$ cat config.mk
export PLATFORM = asap7
export DESIGN_NAME = cache_port_arb
export DESIGN_NICKNAME = d
export VERILOG_FILES = /design/src/rtl/cache_pkg.sv /design/src/rtl/cache_arb_id_fifo.sv /design/src/rtl/cache_port_arb.sv
export SDC_FILE = /design/constraint.sdc
export NUM_CORES = 1
export LEC_CHECK = 0
export ABC_AREA = 1
export BUFFER_PORTS_ARGS = -buffer_cell BUFx2_ASAP7_75t_R
export CELL_PAD_IN_SITES_DETAIL_PLACEMENT = 0
export CELL_PAD_IN_SITES_GLOBAL_PLACEMENT = 1
export CORE_MARGIN = 1
export CORE_UTILIZATION = 23
export CORNER = TC
export CTS_CLUSTER_SIZE = 28
export DETAILED_ROUTE_END_ITERATION = 10
export HOLD_SLACK_MARGIN = 3.0
export PLACE_DENSITY_LB_ADDON = 0.1
export SLEW_MARGIN = 20
export SYNTH_ARGS = -nofsm -noshare
export SYNTH_HDL_FRONTEND = slang
export SYNTH_SLANG_ARGS = --single-unit
export TNS_END_PERCENT = 30
$ cat constraint.sdc
# times in ps, capacitances in fF
create_clock -name clk -period 400 [get_ports clk]
set_input_delay 20 -clock clk [delete_from_list [all_inputs] [get_ports clk]]
set_output_delay 20 -clock clk [all_outputs]
set_load 1 [all_outputs]
$ cat src/rtl/cache_pkg.sv
// Shared definitions for the cache port arbiter slice.
// Contents:
//   id_width()   - requester-ID width for a given requester count (at least 1 bit)
//   REQ_ID_W     - ID width for the default requester count
//   cache_req_t  - one requester's request fields, used to unpack the flattened ports
package cache_pkg;

  localparam int NUM_REQ_DEF = 2;
  localparam int ADDR_W_DEF  = 32;
  localparam int DATA_W_DEF  = 32;
  localparam int WMASK_W_DEF = 4;

  // Requester-ID width; a single requester still needs one bit of ID.
  function automatic int id_width(input int n);
    int w;
    w = $clog2(n);
    return (w < 1) ? 1 : w;
  endfunction

  localparam int REQ_ID_W = id_width(NUM_REQ_DEF);

  typedef struct packed {
    logic [ADDR_W_DEF-1:0]  addr;
    logic                   web;
    logic [DATA_W_DEF-1:0]  wdat;
    logic [WMASK_W_DEF-1:0] wmask;
  } cache_req_t;

endpackage

$ cat src/rtl/cache_arb_id_fifo.sv
// In-order FIFO holding the requester ID of every read in flight.
// Ports:
//   clk, reset  - clock, asynchronous active-high reset
//   push, din   - write an entry (ignored when full)
//   pop, dout   - drop the head entry (ignored when empty); dout is the head
//   count       - number of stored entries, 0..DEPTH
//   full, empty - occupancy flags
module cache_arb_id_fifo #(
  parameter int WIDTH = 1,
  parameter int DEPTH = 4
) (
  input  logic                       clk,
  input  logic                       reset,
  input  logic                       push,
  input  logic                       pop,
  input  logic [WIDTH-1:0]           din,
  output logic [WIDTH-1:0]           dout,
  output logic [$clog2(DEPTH):0]     count,
  output logic                       full,
  output logic                       empty
);

  localparam int PW = (DEPTH > 1) ? $clog2(DEPTH) : 1;
  localparam int CW = $clog2(DEPTH) + 1;

  logic [WIDTH-1:0] mem [DEPTH];
  logic [PW-1:0]    wr_ptr;
  logic [PW-1:0]    rd_ptr;
  logic             do_push;
  logic             do_pop;

  assign full    = (count == CW'(DEPTH));
  assign empty   = (count == {CW{1'b0}});
  assign do_push = push & ~full;
  assign do_pop  = pop & ~empty;
  assign dout    = mem[rd_ptr];

  // Storage write; contents are don't-care until counted in.
  always_ff @(posedge clk) begin
    if (do_push) begin
      mem[wr_ptr] <= din;
    end
  end

  // Pointer and occupancy tracking; push and pop in one cycle leave count unchanged.
  always_ff @(posedge clk or posedge reset) begin
    if (reset) begin
      wr_ptr <= {PW{1'b0}};
      rd_ptr <= {PW{1'b0}};
      count  <= {CW{1'b0}};
    end else begin
      if (do_push) begin
        wr_ptr <= (wr_ptr == PW'(DEPTH - 1)) ? {PW{1'b0}} : wr_ptr + PW'(1);
      end
      if (do_pop) begin
        rd_ptr <= (rd_ptr == PW'(DEPTH - 1)) ? {PW{1'b0}} : rd_ptr + PW'(1);
      end
      case ({do_push, do_pop})
        2'b10:   count <= count + CW'(1);
        2'b01:   count <= count - CW'(1);
        default: count <= count;
      endcase
    end
  end

endmodule

$ cat src/rtl/cache_port_arb.sv
// Round-robin arbiter sharing the cache controller's upstream port 0 among
// NUM_REQ requesters, with in-order steering of read data back to the issuer.
// Ports:
//   clk, reset                 - clock, asynchronous active-high reset
//   req_vld_i/req_rdy_o        - per-requester request handshake
//   req_addr_i/web/wdat/wmask  - flattened per-requester request fields (slice i = requester i)
//   rsp_vld_o/rsp_rdy_i        - per-requester read-data handshake
//   rsp_dat_o                  - read data, broadcast to every requester
//   p0_uvld_o/p0_urdy_i, p0_addr_o/web/wdat/wmask - request toward the cache
//   p0_dvld_i/p0_drdy_o, p0_ddat_i                - read data from the cache
//   err_o                      - sticky: read data arrived with no read outstanding
module cache_port_arb
  import cache_pkg::*;
#(
  parameter int NUM_REQ         = NUM_REQ_DEF,
  parameter int ADDR_WIDTH      = ADDR_W_DEF,
  parameter int DATA_WIDTH      = DATA_W_DEF,
  parameter int WMASK_WIDTH     = WMASK_W_DEF,
  parameter int MAX_OUTSTANDING = 4
) (
  input  logic                           clk,
  input  logic                           reset,
  input  logic [NUM_REQ-1:0]             req_vld_i,
  output logic [NUM_REQ-1:0]             req_rdy_o,
  input  logic [NUM_REQ*ADDR_WIDTH-1:0]  req_addr_i,
  input  logic [NUM_REQ-1:0]             req_web_i,
  input  logic [NUM_REQ*DATA_WIDTH-1:0]  req_wdat_i,
  input  logic [NUM_REQ*WMASK_WIDTH-1:0] req_wmask_i,
  output logic [NUM_REQ-1:0]             rsp_vld_o,
  input  logic [NUM_REQ-1:0]             rsp_rdy_i,
  output logic [DATA_WIDTH-1:0]          rsp_dat_o,
  output logic                           p0_uvld_o,
  input  logic                           p0_urdy_i,
  output logic [ADDR_WIDTH-1:0]          p0_addr_o,
  output logic                           p0_web_o,
  output logic [DATA_WIDTH-1:0]          p0_wdat_o,
  output logic [WMASK_WIDTH-1:0]         p0_wmask_o,
  input  logic                           p0_dvld_i,
  output logic                           p0_drdy_o,
  input  logic [DATA_WIDTH-1:0]          p0_ddat_i,
  output logic                           err_o
);

  localparam int ID_W  = id_width(NUM_REQ);
  localparam int CNT_W = $clog2(MAX_OUTSTANDING) + 1;

  logic [ID_W-1:0]    rr_ptr;
  logic [ID_W-1:0]    lock_id;
  logic               lock;
  logic               err;
  logic [ID_W-1:0]    gnt;
  logic               found;
  logic [NUM_REQ-1:0] eligible;
  cache_req_t         reqs [NUM_REQ];
  cache_req_t         sel;
  logic               accept;
  logic               push;
  logic               pop;
  logic [ID_W-1:0]    head;
  logic [CNT_W-1:0]   fifo_count;
  logic               fifo_full;
  logic               fifo_empty;
  logic               has_rd;

  // Unpack the flattened request slices; a read is eligible only while the ID FIFO has room.
  always_comb begin
    for (int i = 0; i < NUM_REQ; i++) begin
      reqs[i].addr  = req_addr_i[i*ADDR_WIDTH +: ADDR_WIDTH];
      reqs[i].web   = req_web_i[i];
      reqs[i].wdat  = req_wdat_i[i*DATA_WIDTH +: DATA_WIDTH];
      reqs[i].wmask = req_wmask_i[i*WMASK_WIDTH +: WMASK_WIDTH];
      eligible[i]   = req_vld_i[i] & (~req_web_i[i] | ~fifo_full);
    end
  end

  // Grant selection: hold the locked requester, else first eligible scanning up from rr_ptr.
  always_comb begin
    int   idx;
    logic pick;
    gnt   = rr_ptr;
    found = 1'b0;
    idx   = 0;
    pick  = 1'b0;
    if (lock) begin
      gnt   = lock_id;
      found = req_vld_i[lock_id];
    end else begin
      for (int k = 0; k < NUM_REQ; k++) begin
        idx   = int'(rr_ptr) + k;
        idx   = (idx >= NUM_REQ) ? idx - NUM_REQ : idx;
        pick  = ~found & eligible[idx];
        gnt   = pick ? ID_W'(idx) : gnt;
        found = found | pick;
      end
    end
  end

  // Zero-latency request path and in-order response steering; all handshakes held low in reset.
  always_comb begin
    sel        = reqs[gnt];
    p0_uvld_o  = ~reset & found;
    p0_addr_o  = sel.addr;
    p0_web_o   = sel.web;
    p0_wdat_o  = sel.wdat;
    p0_wmask_o = sel.wmask;
    req_rdy_o  = {NUM_REQ{1'b0}};
    req_rdy_o[gnt] = p0_uvld_o & p0_urdy_i;
    accept     = p0_uvld_o & p0_urdy_i;
    push       = accept & sel.web;

    has_rd     = (fifo_count != {CNT_W{1'b0}});
    rsp_vld_o  = {NUM_REQ{1'b0}};
    rsp_vld_o[head] = ~reset & p0_dvld_i & has_rd;
    // With nothing outstanding the beat is drained rather than stalling the cache.
    p0_drdy_o  = ~reset & (has_rd ? rsp_rdy_i[head] : 1'b1);
    pop        = p0_dvld_i & p0_drdy_o & has_rd;
    rsp_dat_o  = p0_ddat_i;
  end

  // Round-robin pointer, grant lock and sticky orphan-data error.
  always_ff @(posedge clk or posedge reset) begin
    if (reset) begin
      rr_ptr  <= {ID_W{1'b0}};
      lock    <= 1'b0;
      lock_id <= {ID_W{1'b0}};
      err     <= 1'b0;
    end else begin
      if (accept) begin
        rr_ptr <= (gnt == ID_W'(NUM_REQ - 1)) ? {ID_W{1'b0}} : gnt + ID_W'(1);
      end
      if (p0_uvld_o && !p0_urdy_i) begin
        lock    <= 1'b1;
        lock_id <= gnt;
      end else if (accept) begin
        lock    <= 1'b0;
      end
      err <= err | (p0_dvld_i & fifo_empty);
    end
  end

  assign err_o = err;

  cache_arb_id_fifo #(
    .WIDTH (ID_W),
    .DEPTH (MAX_OUTSTANDING)
  ) u_id_fifo (
    .clk   (clk),
    .reset (reset),
    .push  (push),
    .pop   (pop),
    .din   (gnt),
    .dout  (head),
    .count (fifo_count),
    .full  (fifo_full),
    .empty (fifo_empty)
  );

endmodule

Yosys cells after proc, flatten, opt, wreduce, memory -nomap -nowiden
Memory sizes are Yosys's and may differ from the RTL's. Cells that the tools add are included.

Register bits after elaboration: 11. Bits in latches: 0. Bits in writable memories: 4. ROM bits: 0. Input port bits: 178. Logic and storage cells: 98. Memories kept: 1.

Memory list: u_id_fifo.mem (depth 4, bits a word 1, read ports 1, clocked after memory_dff 0, wr ports 1, line cache_arb_id_fifo.sv:26) `logic [WIDTH-1:0] mem [DEPTH];`.

$add $sub $neg: 8. Multipliers: 0. Div/mod/pow operators: 0. Magnitude comparators: 10. Equal/unequal tests: 5. Shifts and indexed selects: 0. Multiplexer cells: 32. Bitwise gates (word level): 27. Reductions and logical operators: 8.

Operators with widths (count): $mux 69 (3); $lt 32x3->1 const B (2); $mux 32 (2); $mux 1 (22); $and 1x1->1 (14); $eq 2x2->1 const B (3); $lt 1x2->1 const B (3); $not 1->1 (6); $pmux 3 s2 (1); $add 2x1->2 const B (2); $and 2x2->2 (2); $ge 2x2->1 const B (2); $mux 2 (2); $or 1x1->1 (4); $reduce_bool 2->1 (2); $add 3x1->3 const B (1); $eq 3x3->1 const B (1); $logic_and 1x1->1 (3); $logic_not 3->1 (1); $reduce_bool 3->1 (1); $sub 1x2->3 const B (1); $sub 2x2->3 const B (1); $sub 3x1->3 const B (1); $add 1x1->2 const B (1); 7 further kinds (9).

Logic depth before layout (Yosys ltp)
Gate-level depths: netlist of run 1.

Depth after elaboration: 19. Depth in mapped cells: 11. Depth with buffers taken out: 11.

Hierarchy
Synthesis of run 1 repeated with hierarchy kept, for this count alone.

Cells, all modules: 377. Area, all modules: 39.614 µm².

Modules (own cells, without submodules): cache_port_arb (times used 1, cells an instance 309, area an instance 30.443 µm², sequential area each 1.516 µm²); cache_arb_id_fifo (times used 1, cells an instance 68, area an instance 9.171 µm², sequential area each 3.820 µm²).

Worst setup path after synthesis of run 1
OpenSTA, ideal clock, no wires.

Kind: reg-to-reg. Start point: reg u_id_fifo.count[0]. End point: reg u_id_fifo.count[0]. Arrival: 329.3 ps. Required time: 381.0 ps. Setup slack: 51.7 ps. Stages on the path, launching flop included: 11. Period minus slack after synthesis: 348.3 ps. Path through: DFFASRHQNx1 NAND2x2 NOR2x2 AOI21x1 AOI21x1 OAI21x1 NOR2x1 OAI21x1 AND2x2 NOR2x1 XOR2x2.

Longest elaborated chain between the ends: 19. Elaborated cells on any way between the ends: 41. Those cells by class: add/sub: 2; eq/ne: 3; mux: 15; bitwise: 18; reduce/logical: 3.

RTL lines: start: declaration (line cache_arb_id_fifo.sv:18) `output logic [$clog2(DEPTH):0] count,`; start signal: assignment (line cache_arb_id_fifo.sv:50) `count <= {CW{1'b0}};`; start signal: assignment (line cache_arb_id_fifo.sv:59) `2'b10: count <= count + CW'(1);`; start signal: assignment (line cache_arb_id_fifo.sv:60) `2'b01: count <= count - CW'(1);`; $eq 3x3->1 (line cache_arb_id_fifo.sv:32) `assign full = (count == CW'(DEPTH));`; $not 1->1 (line cache_arb_id_fifo.sv:34, cache_port_arb.sv:72); $or 1x1->1 (line cache_port_arb.sv:72) `eligible[i] = req_vld_i[i] & (~req_web_i[i] | ~fifo_full);`; $and 1x1->1 (line cache_port_arb.sv:72); $mux 1 (not written as such) (3 in series) (line cache_port_arb.sv:91) `pick = ~found & eligible[idx];`; $not 1->1 (line cache_port_arb.sv:91); $and 1x1->1 (line cache_port_arb.sv:91); $mux 1 (line cache_port_arb.sv:92) `gnt = pick ? ID_W'(idx) : gnt;`; $mux 1 (line cache_port_arb.sv:84) `if (lock) begin`; $not 1->2 (not written as such) (line cache_port_arb.sv:100) `sel = reqs[gnt];`; $mux 69 (not written as such) (3 in series) (line cache_port_arb.sv:100); $and 1x1->1 (line cache_port_arb.sv:109) `push = accept & sel.web;`; $and 1x1->1 (line cache_arb_id_fifo.sv:34) `assign do_push = push & ~full;`; $eq 2x1->1 or $eq 2x2->1 (tied branches) (line cache_arb_id_fifo.sv:58) `case ({do_push, do_pop})`; $pmux 3 s2 or $reduce_bool 2->1 (tied branches).

Parallel ways exist; a longest one is shown, timed or not. The select of a mux whose other input is x is not followed. A chain may end at the register's enable or synchronous reset.

Worst setup path after layout of run 1
Start point: reg u_id_fifo.count[0]. End point: out p0_addr_o[5].

Longest elaborated chain between the ends: 15. Elaborated cells on any way between the ends: 21. Those cells by class: eq/ne: 1; mux: 12; bitwise: 8.

RTL lines: $eq 3x3->1 (*) (line cache_arb_id_fifo.sv:32); $not 1->1 (*) (line cache_port_arb.sv:72); $or 1x1->1 (line cache_port_arb.sv:72); $and 1x1->1 (line cache_port_arb.sv:72); $mux 1 (not written as such) (3 in series) (line cache_port_arb.sv:91); $not 1->1 (line cache_port_arb.sv:91); $and 1x1->1 (line cache_port_arb.sv:91); $mux 1 (*) (line cache_port_arb.sv:92); $mux 1 (*) (line cache_port_arb.sv:84); $not 1->2 (not written as such) (*) (line cache_port_arb.sv:100); $mux 69 (not written as such) (*) (3 in series) (line cache_port_arb.sv:100); end: declaration (line cache_port_arb.sv:34) `output logic [ADDR_WIDTH-1:0] p0_addr_o,`.

Mark *: on every way between the ends. The rest lies on a longest branch, timed or not. The select of a mux whose other input is x is not followed.

==> flow_summary.yaml, run 1 <==
power_and_ir_drop:
  p_per_area_nw_per_um2: 17000
  p_leak_nw: 39.1
  peakVddDrop_uv: 4610
  design_power_total_mw: 0.823
floorplan:
  num_rows: 42
  io_pins: 286
  dieHeight_um: 13.6
  die_w_um: 13.6
  die_area_um2: 184
  core_um2: 130
  start_util_pct: 23.6
placed_design:
  place_hpwl_mm: 1.05
  io_buffers: 221
  gp_congestion: 0.599
  dp.cells: 583
  place_area_um2: 47.2
yosys:
  synthCells: 308
  ys.flop_type: "DFFASRHQNx1"
  yosys-top-cells-count: "AND2x2, AO21x1, BUFx2"
  yosysWarnings: 1
  synthXorXnorAreaFrac_pct: 3.13
  synth.distinct_cells: 22
  yosys_register_bits: 15
  synth-adder-area-share_pct: 0
  synth_compound_area_share_pct: 30.8
  yosysSeqAreaShare_pct: 17.4
  synth_comb_area_leader: "simple AND/OR/NAND/NOR gates"
  syn_area_um2: 30.7
  ys_async_sr_fraction_pct: 73.3
  synth_top_area_share_pct: 21.1
  avgSynthCellArea_um2: 0.0998
  synthSimpleGateAreaFrac_pct: 33.2
  yosys.area.top_type: "AND2x2"
  synth_top_cells_by_area: "AND2x2, AO21x1, DFFASRHQNx1"
drt:
  wl_m3_um: 455
  wl_per_cell_um: 2.03
  drtPass1Iterations: 2
  routed_wl_mm: 1.21
  vias_per_cell: 5.84
  vias: 3466
  route.m4.wl_um: 213
  postRouteAntennaNets: 0
  drc: 0
  drt-m2-wl_um: 383
  drt_iter0_drc: 39
worst_setup_path:
  critPathMaxFanout: 74
  crit_buf_inv: 4
  critPathKind: "flip-flop to output port"
  cp_slowest_stage_delay_ps: 72
  startpoint_type: "flip-flop"
  cp_top_family: "buffers and inverters"
  path_depth: 10
  critical_path_required_ps: 380
  ff2ff_path_depth: 10
  cp.arrival_ps: 366
  slowest_stage: "DFFASRHQNx1"
  end_kind: "output port"
  path_cells: "BUFx3, NAND3x1, OAI21x1, AOI21x1, OAI21x1, BUFx3, BUFx10, AND2x2, AO21x1, BUFx2"
grt:
  grt_pass1_wl_mm: 1.74
  grt_overflow_total: 0
  grt_pass1_vias: 3322
  grt_max_degree: 75
  grt_usage_pct: 7.51
finish:
  final_cells: 594
  antenna_cells: 0
  fill_cells: 717
  fin_area_um2: 48.4
  nNetsFinal: 689
  drive_gt1_share_pct: 64.3
  fin_util_pct: 37.1
  syn_to_final_growth_pct: 57.4
clock_tree:
  clkSlewWorstSetupHoldPaths_ps: 19
  cts_root_buf: "BUFx4"
  cts.sinks: 15
  insertion_delay_ps: 50
  clock_path_buffers: 2
  cts_tree: "done"
  numCtsBuffers: 3
  h-tree-depth: 1
sta:
  hold_viol: 0
  skew_ps: 2.19
  fin_crit_ps: 386
  rsz0062_at_grt: "false"
  slew_viol_final: 0
  worst_pin_slew_ps: 81.1
  setup_viol: 0
  tns_ps: 0
  max_freq_ghz: 2.59
  min_period_over_period_pct: 96.5
  relSlewSlack_pct: 74.6
hold_path:
  min_path_cells: 3
  holdCritPathClass: "input pin to flip-flop"
run_status:
  run_status: "finished, final reports clean"
job:
  cap_violations: 0
## placed cells by master (no fill, tap or decap), types with 4 or more instances in the layout
cell / netlist / routed
AND2x2: 74 / 73
AO21x1: 74 / 74
AOI21x1: 9 / 9
BUFx2: 48 / 223
BUFx3: 0 / 9
DFFASRHQNx1: 11 / 11
DFFHQNx1: 4 / 4
INVx1: 28 / 27
NAND2x1: 10 / 10
NOR2x1: 16 / 16
OAI21x1: 11 / 11
TIEHIx1: 1 / 11
XOR2x2: 5 / 5
## cell type report
type | instances | area [um2] | share of cell area [%]
well taps | 84 | 2.45 | 5.06
repair buffers | 236 | 17.7 | 36.5
tie cells | 11 | 0.481 | 0.994
flip-flops and latches | 15 | 5.34 | 11.0
multi-input cells | 216 | 20.7 | 42.8
inverters | 28 | 1.24 | 2.56
clock buffers | 4 | 0.510 | 1.05
## state kept, by name, summed over array words and instances (netlist names)
register and flops:
u_id_fifo.mem 4, u_id_fifo.count 3, u_id_fifo.rd_ptr 2, u_id_fifo.wr_ptr 2, err_o 1, lock 1, lock_id 1, rr_ptr 1
## worst register-to-register path, stage delays in order, from the launching register on
cell and delay (ps):
DFFASRHQNx1 76, NAND2x2 28, NOR2x2 18, AOI21x1 25, AOI21x1 17, NAND2x1 17, AOI21x1 14, OAI21x1 45
AND2x2 39, NOR2x1 12, XOR2x2 34
## power by group
group | leakage [nW] | internal (mW) | switching [mW]
clock network | 0.665 | 0.0240 | 0.0148
registers | 2.87 | 0.0781 | 0.0220
logic | 35.6 | 0.370 | 0.314
## layer usage
layer | GRT usage [%] | part of all wire, % | vias to the layer above
M6 | 0.561 | 0.58 | 0
M7 | 0 | 0 | -
M3 | 13.4 | 38 | 334
M4 | 4.53 | 18 | 157
M5 | 4.00 | 12 | 18
M2 | 14.9 | 32 | 1607
M1 | - | - | 1350
## logic make-up (layout without fill, tap and decap cells)
family,count (synthesis),after routing
AO/OA/AOI/OAI,99,99
XOR/XNOR,6,6
buffers and inverters,76,268
flip-flops,15,15
other,1,11
AND/OR/NAND/NOR,111,111
## worst paths after layout
kind / from / slack [ps] / end
worst max-delay path: u_id_fifo.count[0]$_DFFE_PP0P_ / 14 / p0_addr_o[5]
worst min register to register: err_o$_DFF_PP0_ / 69 / err_o$_DFF_PP0_
worst min-delay path: p0_urdy_i / 6 / lock$_DFFE_PP0P_
worst max register to register: u_id_fifo.count[1]$_DFFE_PP0P_ / 59 / u_id_fifo.count[0]$_DFFE_PP0P_
min in group asynchronous: reset / 7 / u_id_fifo.count[0]$_DFFE_PP0P_
max in group asynchronous: reset / 373 / lock$_DFFE_PP0P_
## repair_timing
| item | 4_1_cts | 5_1_grt |
|---|---|---|
| endpoints found under the hold margin | 12 | 0 |
| hold buffers | 2 | 0 |
| resized for setup | 1 | 2 |
| endpoints found under the setup margin | 68 | 70 |
| setup buffers | 3 | 2 |
| pin swaps | 0 | 1 |
## metrics by stage
| step | hold WS [ps] | setup WS (ps) |
|---|---|---|
| after CTS | 6.13 | 0.405 |
| final | 6.01 | 13.8 |
| after floorplan | 24.0 | 51.7 |
| after global placement | 40.0 | 41.4 |
| after global routing | 7.04 | 0.516 |
| after detailed placement | 40.0 | 39.4 |
Power figures use the tool's default switching activity.
==> inputs of run 2 (changes only) <==
--- a/config.mk
+++ b/config.mk
@@ -12,6 +12,7 @@
 export CORE_MARGIN = 1
 export CORE_UTILIZATION = 23
 export CORNER = TC
+export CTS_BUF_LIST = BUFx8_ASAP7_75t_R
 export CTS_CLUSTER_SIZE = 28
 export DETAILED_ROUTE_END_ITERATION = 10
 export HOLD_SLACK_MARGIN = 3.0
==> flow_summary.yaml, run 2 (synthesized netlist as in run 1, its figures left out) <==
run_status:
  run_status: "finished, final reports clean"
worst_setup_path:
  end_kind: "output port"
  r2r_setup_slack_ps: 60
  startpoint_type: "flip-flop"
  cp.arrival_ps: 366
  critPathKind: "flip-flop to output port"
  critPathMaxFanout: 74
  critical_path.startpoint: "u_id_fifo.count[1]$_DFFE_PP0P_"
  critical_path_required_ps: 380
  reg2reg_from: "u_id_fifo.count[1]$_DFFE_PP0P_"
finish:
  largest_register_ffs: 4
  reg_top3: "u_id_fifo.mem x4, u_id_fifo.count x3"
  fill_cells: 715
  antenna_cells: 0
  fin_area_um2: 48.4
  regMostFlops: "u_id_fifo.mem"
  final-seq-area_um2: 5.34
  drive_gt1_share_pct: 64.2
  final_cell_mix: "BUFx2, AO21x1, AND2x2"
  syn_to_final_growth_pct: 57.3
  fin_util_pct: 37.1
  nNetsFinal: 688
  final_common_cell: "BUFx2"
  multiInputGateArea_um2: 20.7
grt:
  grt_overflow_total: 0
  use_m4_pct: 4.53
  gr-max-usage-layer: "M2"
  grt_util_m3_pct: 13.4
  grt_usage_pct: 7.50
  grt_max_degree: 75
  use_m2_pct: 15.0
  grt_pass1_wl_mm: 1.73
  grt_pass1_vias: 3310
drt:
  routed_wl_mm: 1.21
  wl_per_cell_um: 2.03
  postRouteAntennaNets: 0
  drtPass1Iterations: 2
  drt_iter0_drc: 42
  vias_per_cell: 5.83
  vias: 3459
  drc: 0
hold_path:
  min-delay-start: "p0_urdy_i"
  holdCritPathClass: "input pin to flip-flop"
power_and_ir_drop:
  p_leak_nw: 39.0
  p_per_area_nw_per_um2: 17000
  peakVddDrop_uv: 4410
sta:
  max_freq_ghz: 2.59
  setup_viol: 0
  relSlewSlack_pct: 74.6
  hold_viol: 0
  slew_viol_final: 0
  min_period_over_period_pct: 96.6
  rsz0062_at_grt: "false"
  tns_ps: 0
  worst_pin_slew_ps: 81.3
  skew_ps: 1.25
  fin_crit_ps: 386
clock_tree:
  clock_path_buffers: 2
  cts_tree: "done"
  cts.sinks: 15
  numCtsBuffers: 3
  insertion_delay_ps: 44
  clkSlewWorstSetupHoldPaths_ps: 14
  cts_root_buf: "BUFx8"
  h-tree-depth: 1
floorplan:
  start_util_pct: 23.6
  die_area_um2: 184
  dieHeight_um: 13.6
  die_w_um: 13.6
  io_pins: 286
  core_um2: 130
  num_rows: 42
placed_design:
  place_hpwl_mm: 1.05
  io_buffers: 221
  gp_congestion: 0.599
  place_area_um2: 47.2
job:
  cap_violations: 0
-- run 2: final timing paths --
kind,end,depth (start not counted)
worst max-delay path,p0_addr_o[5],10
worst min-delay path,lock$_DFFE_PP0P_,3
worst max register to register,u_id_fifo.count[0]$_DFFE_PP0P_,10
worst min register to register,u_id_fifo.mem[1]$_DFFE_PP_,2
max in group asynchronous,lock$_DFFE_PP0P_,4
min in group asynchronous,u_id_fifo.count[0]$_DFFE_PP0P_,4
-- run 2: power breakdown --
part	internal (mW)	switching (mW)	leakage (nW)
Combinational	0.366	0.314	35.4
Sequential	0.0785	0.0214	2.87
Clock	0.0261	0.0158	0.767
-- run 2: metrics by stage --
step / std cells / total power [mW] / hold slack, ps / worst slack, ps
after floorplan: 318 / 0.560 / 24.0 / 51.7
after global placement: 583 / 0.783 / 40.0 / 41.4
after detailed placement: 583 / 0.779 / 40.0 / 39.4
after CTS: 591 / 0.827 / 14.5 / 1.37
after global routing: 593 / 0.863 / 15.7 / 1.27
final: 593 / 0.821 / 14.3 / 13.7
-- run 2: area by class of cell --
type,count,share of cell area [%]
inverters,28,2.56
clock buffers,3,1.09
multi-input cells,216,42.8
flip-flops and latches,15,11.0
repair buffers,235,36.3
well taps,84,5.06
clock inverters,1,0.121
tie cells,11,0.995
-- run 2: metal layers --
| metal | wire, um | up-vias |
|---|---|---|
| M1 | - | 1348 |
| M2 | 386 | 1608 |
| M3 | 454 | 330 |
| M4 | 212 | 155 |
| M5 | 146 | 18 |
| M6 | 7 | 0 |
| M7 | 0 | - |
-- run 2: critical path: stages, from the launching register on --
cell	delay, ps
DFFASRHQNx1	68
BUFx3	29
NAND3x1	23
OAI21x1	18
AOI21x1	16
OAI21x1	14
BUFx3	23
BUFx8	44
AND2x2	34
AO21x1	22
BUFx2	20
-- run 2: timing repair --
| action | 4_1_cts | 5_1_grt |
|---|---|---|
| gates resized for setup | 1 | 1 |
| setup buffers | 2 | 2 |
| hold buffers | 2 | 0 |
| pin swaps | 0 | 1 |
| setup endpoints to repair | 68 | 70 |
| endpoints found under the hold margin | 12 | 0 |
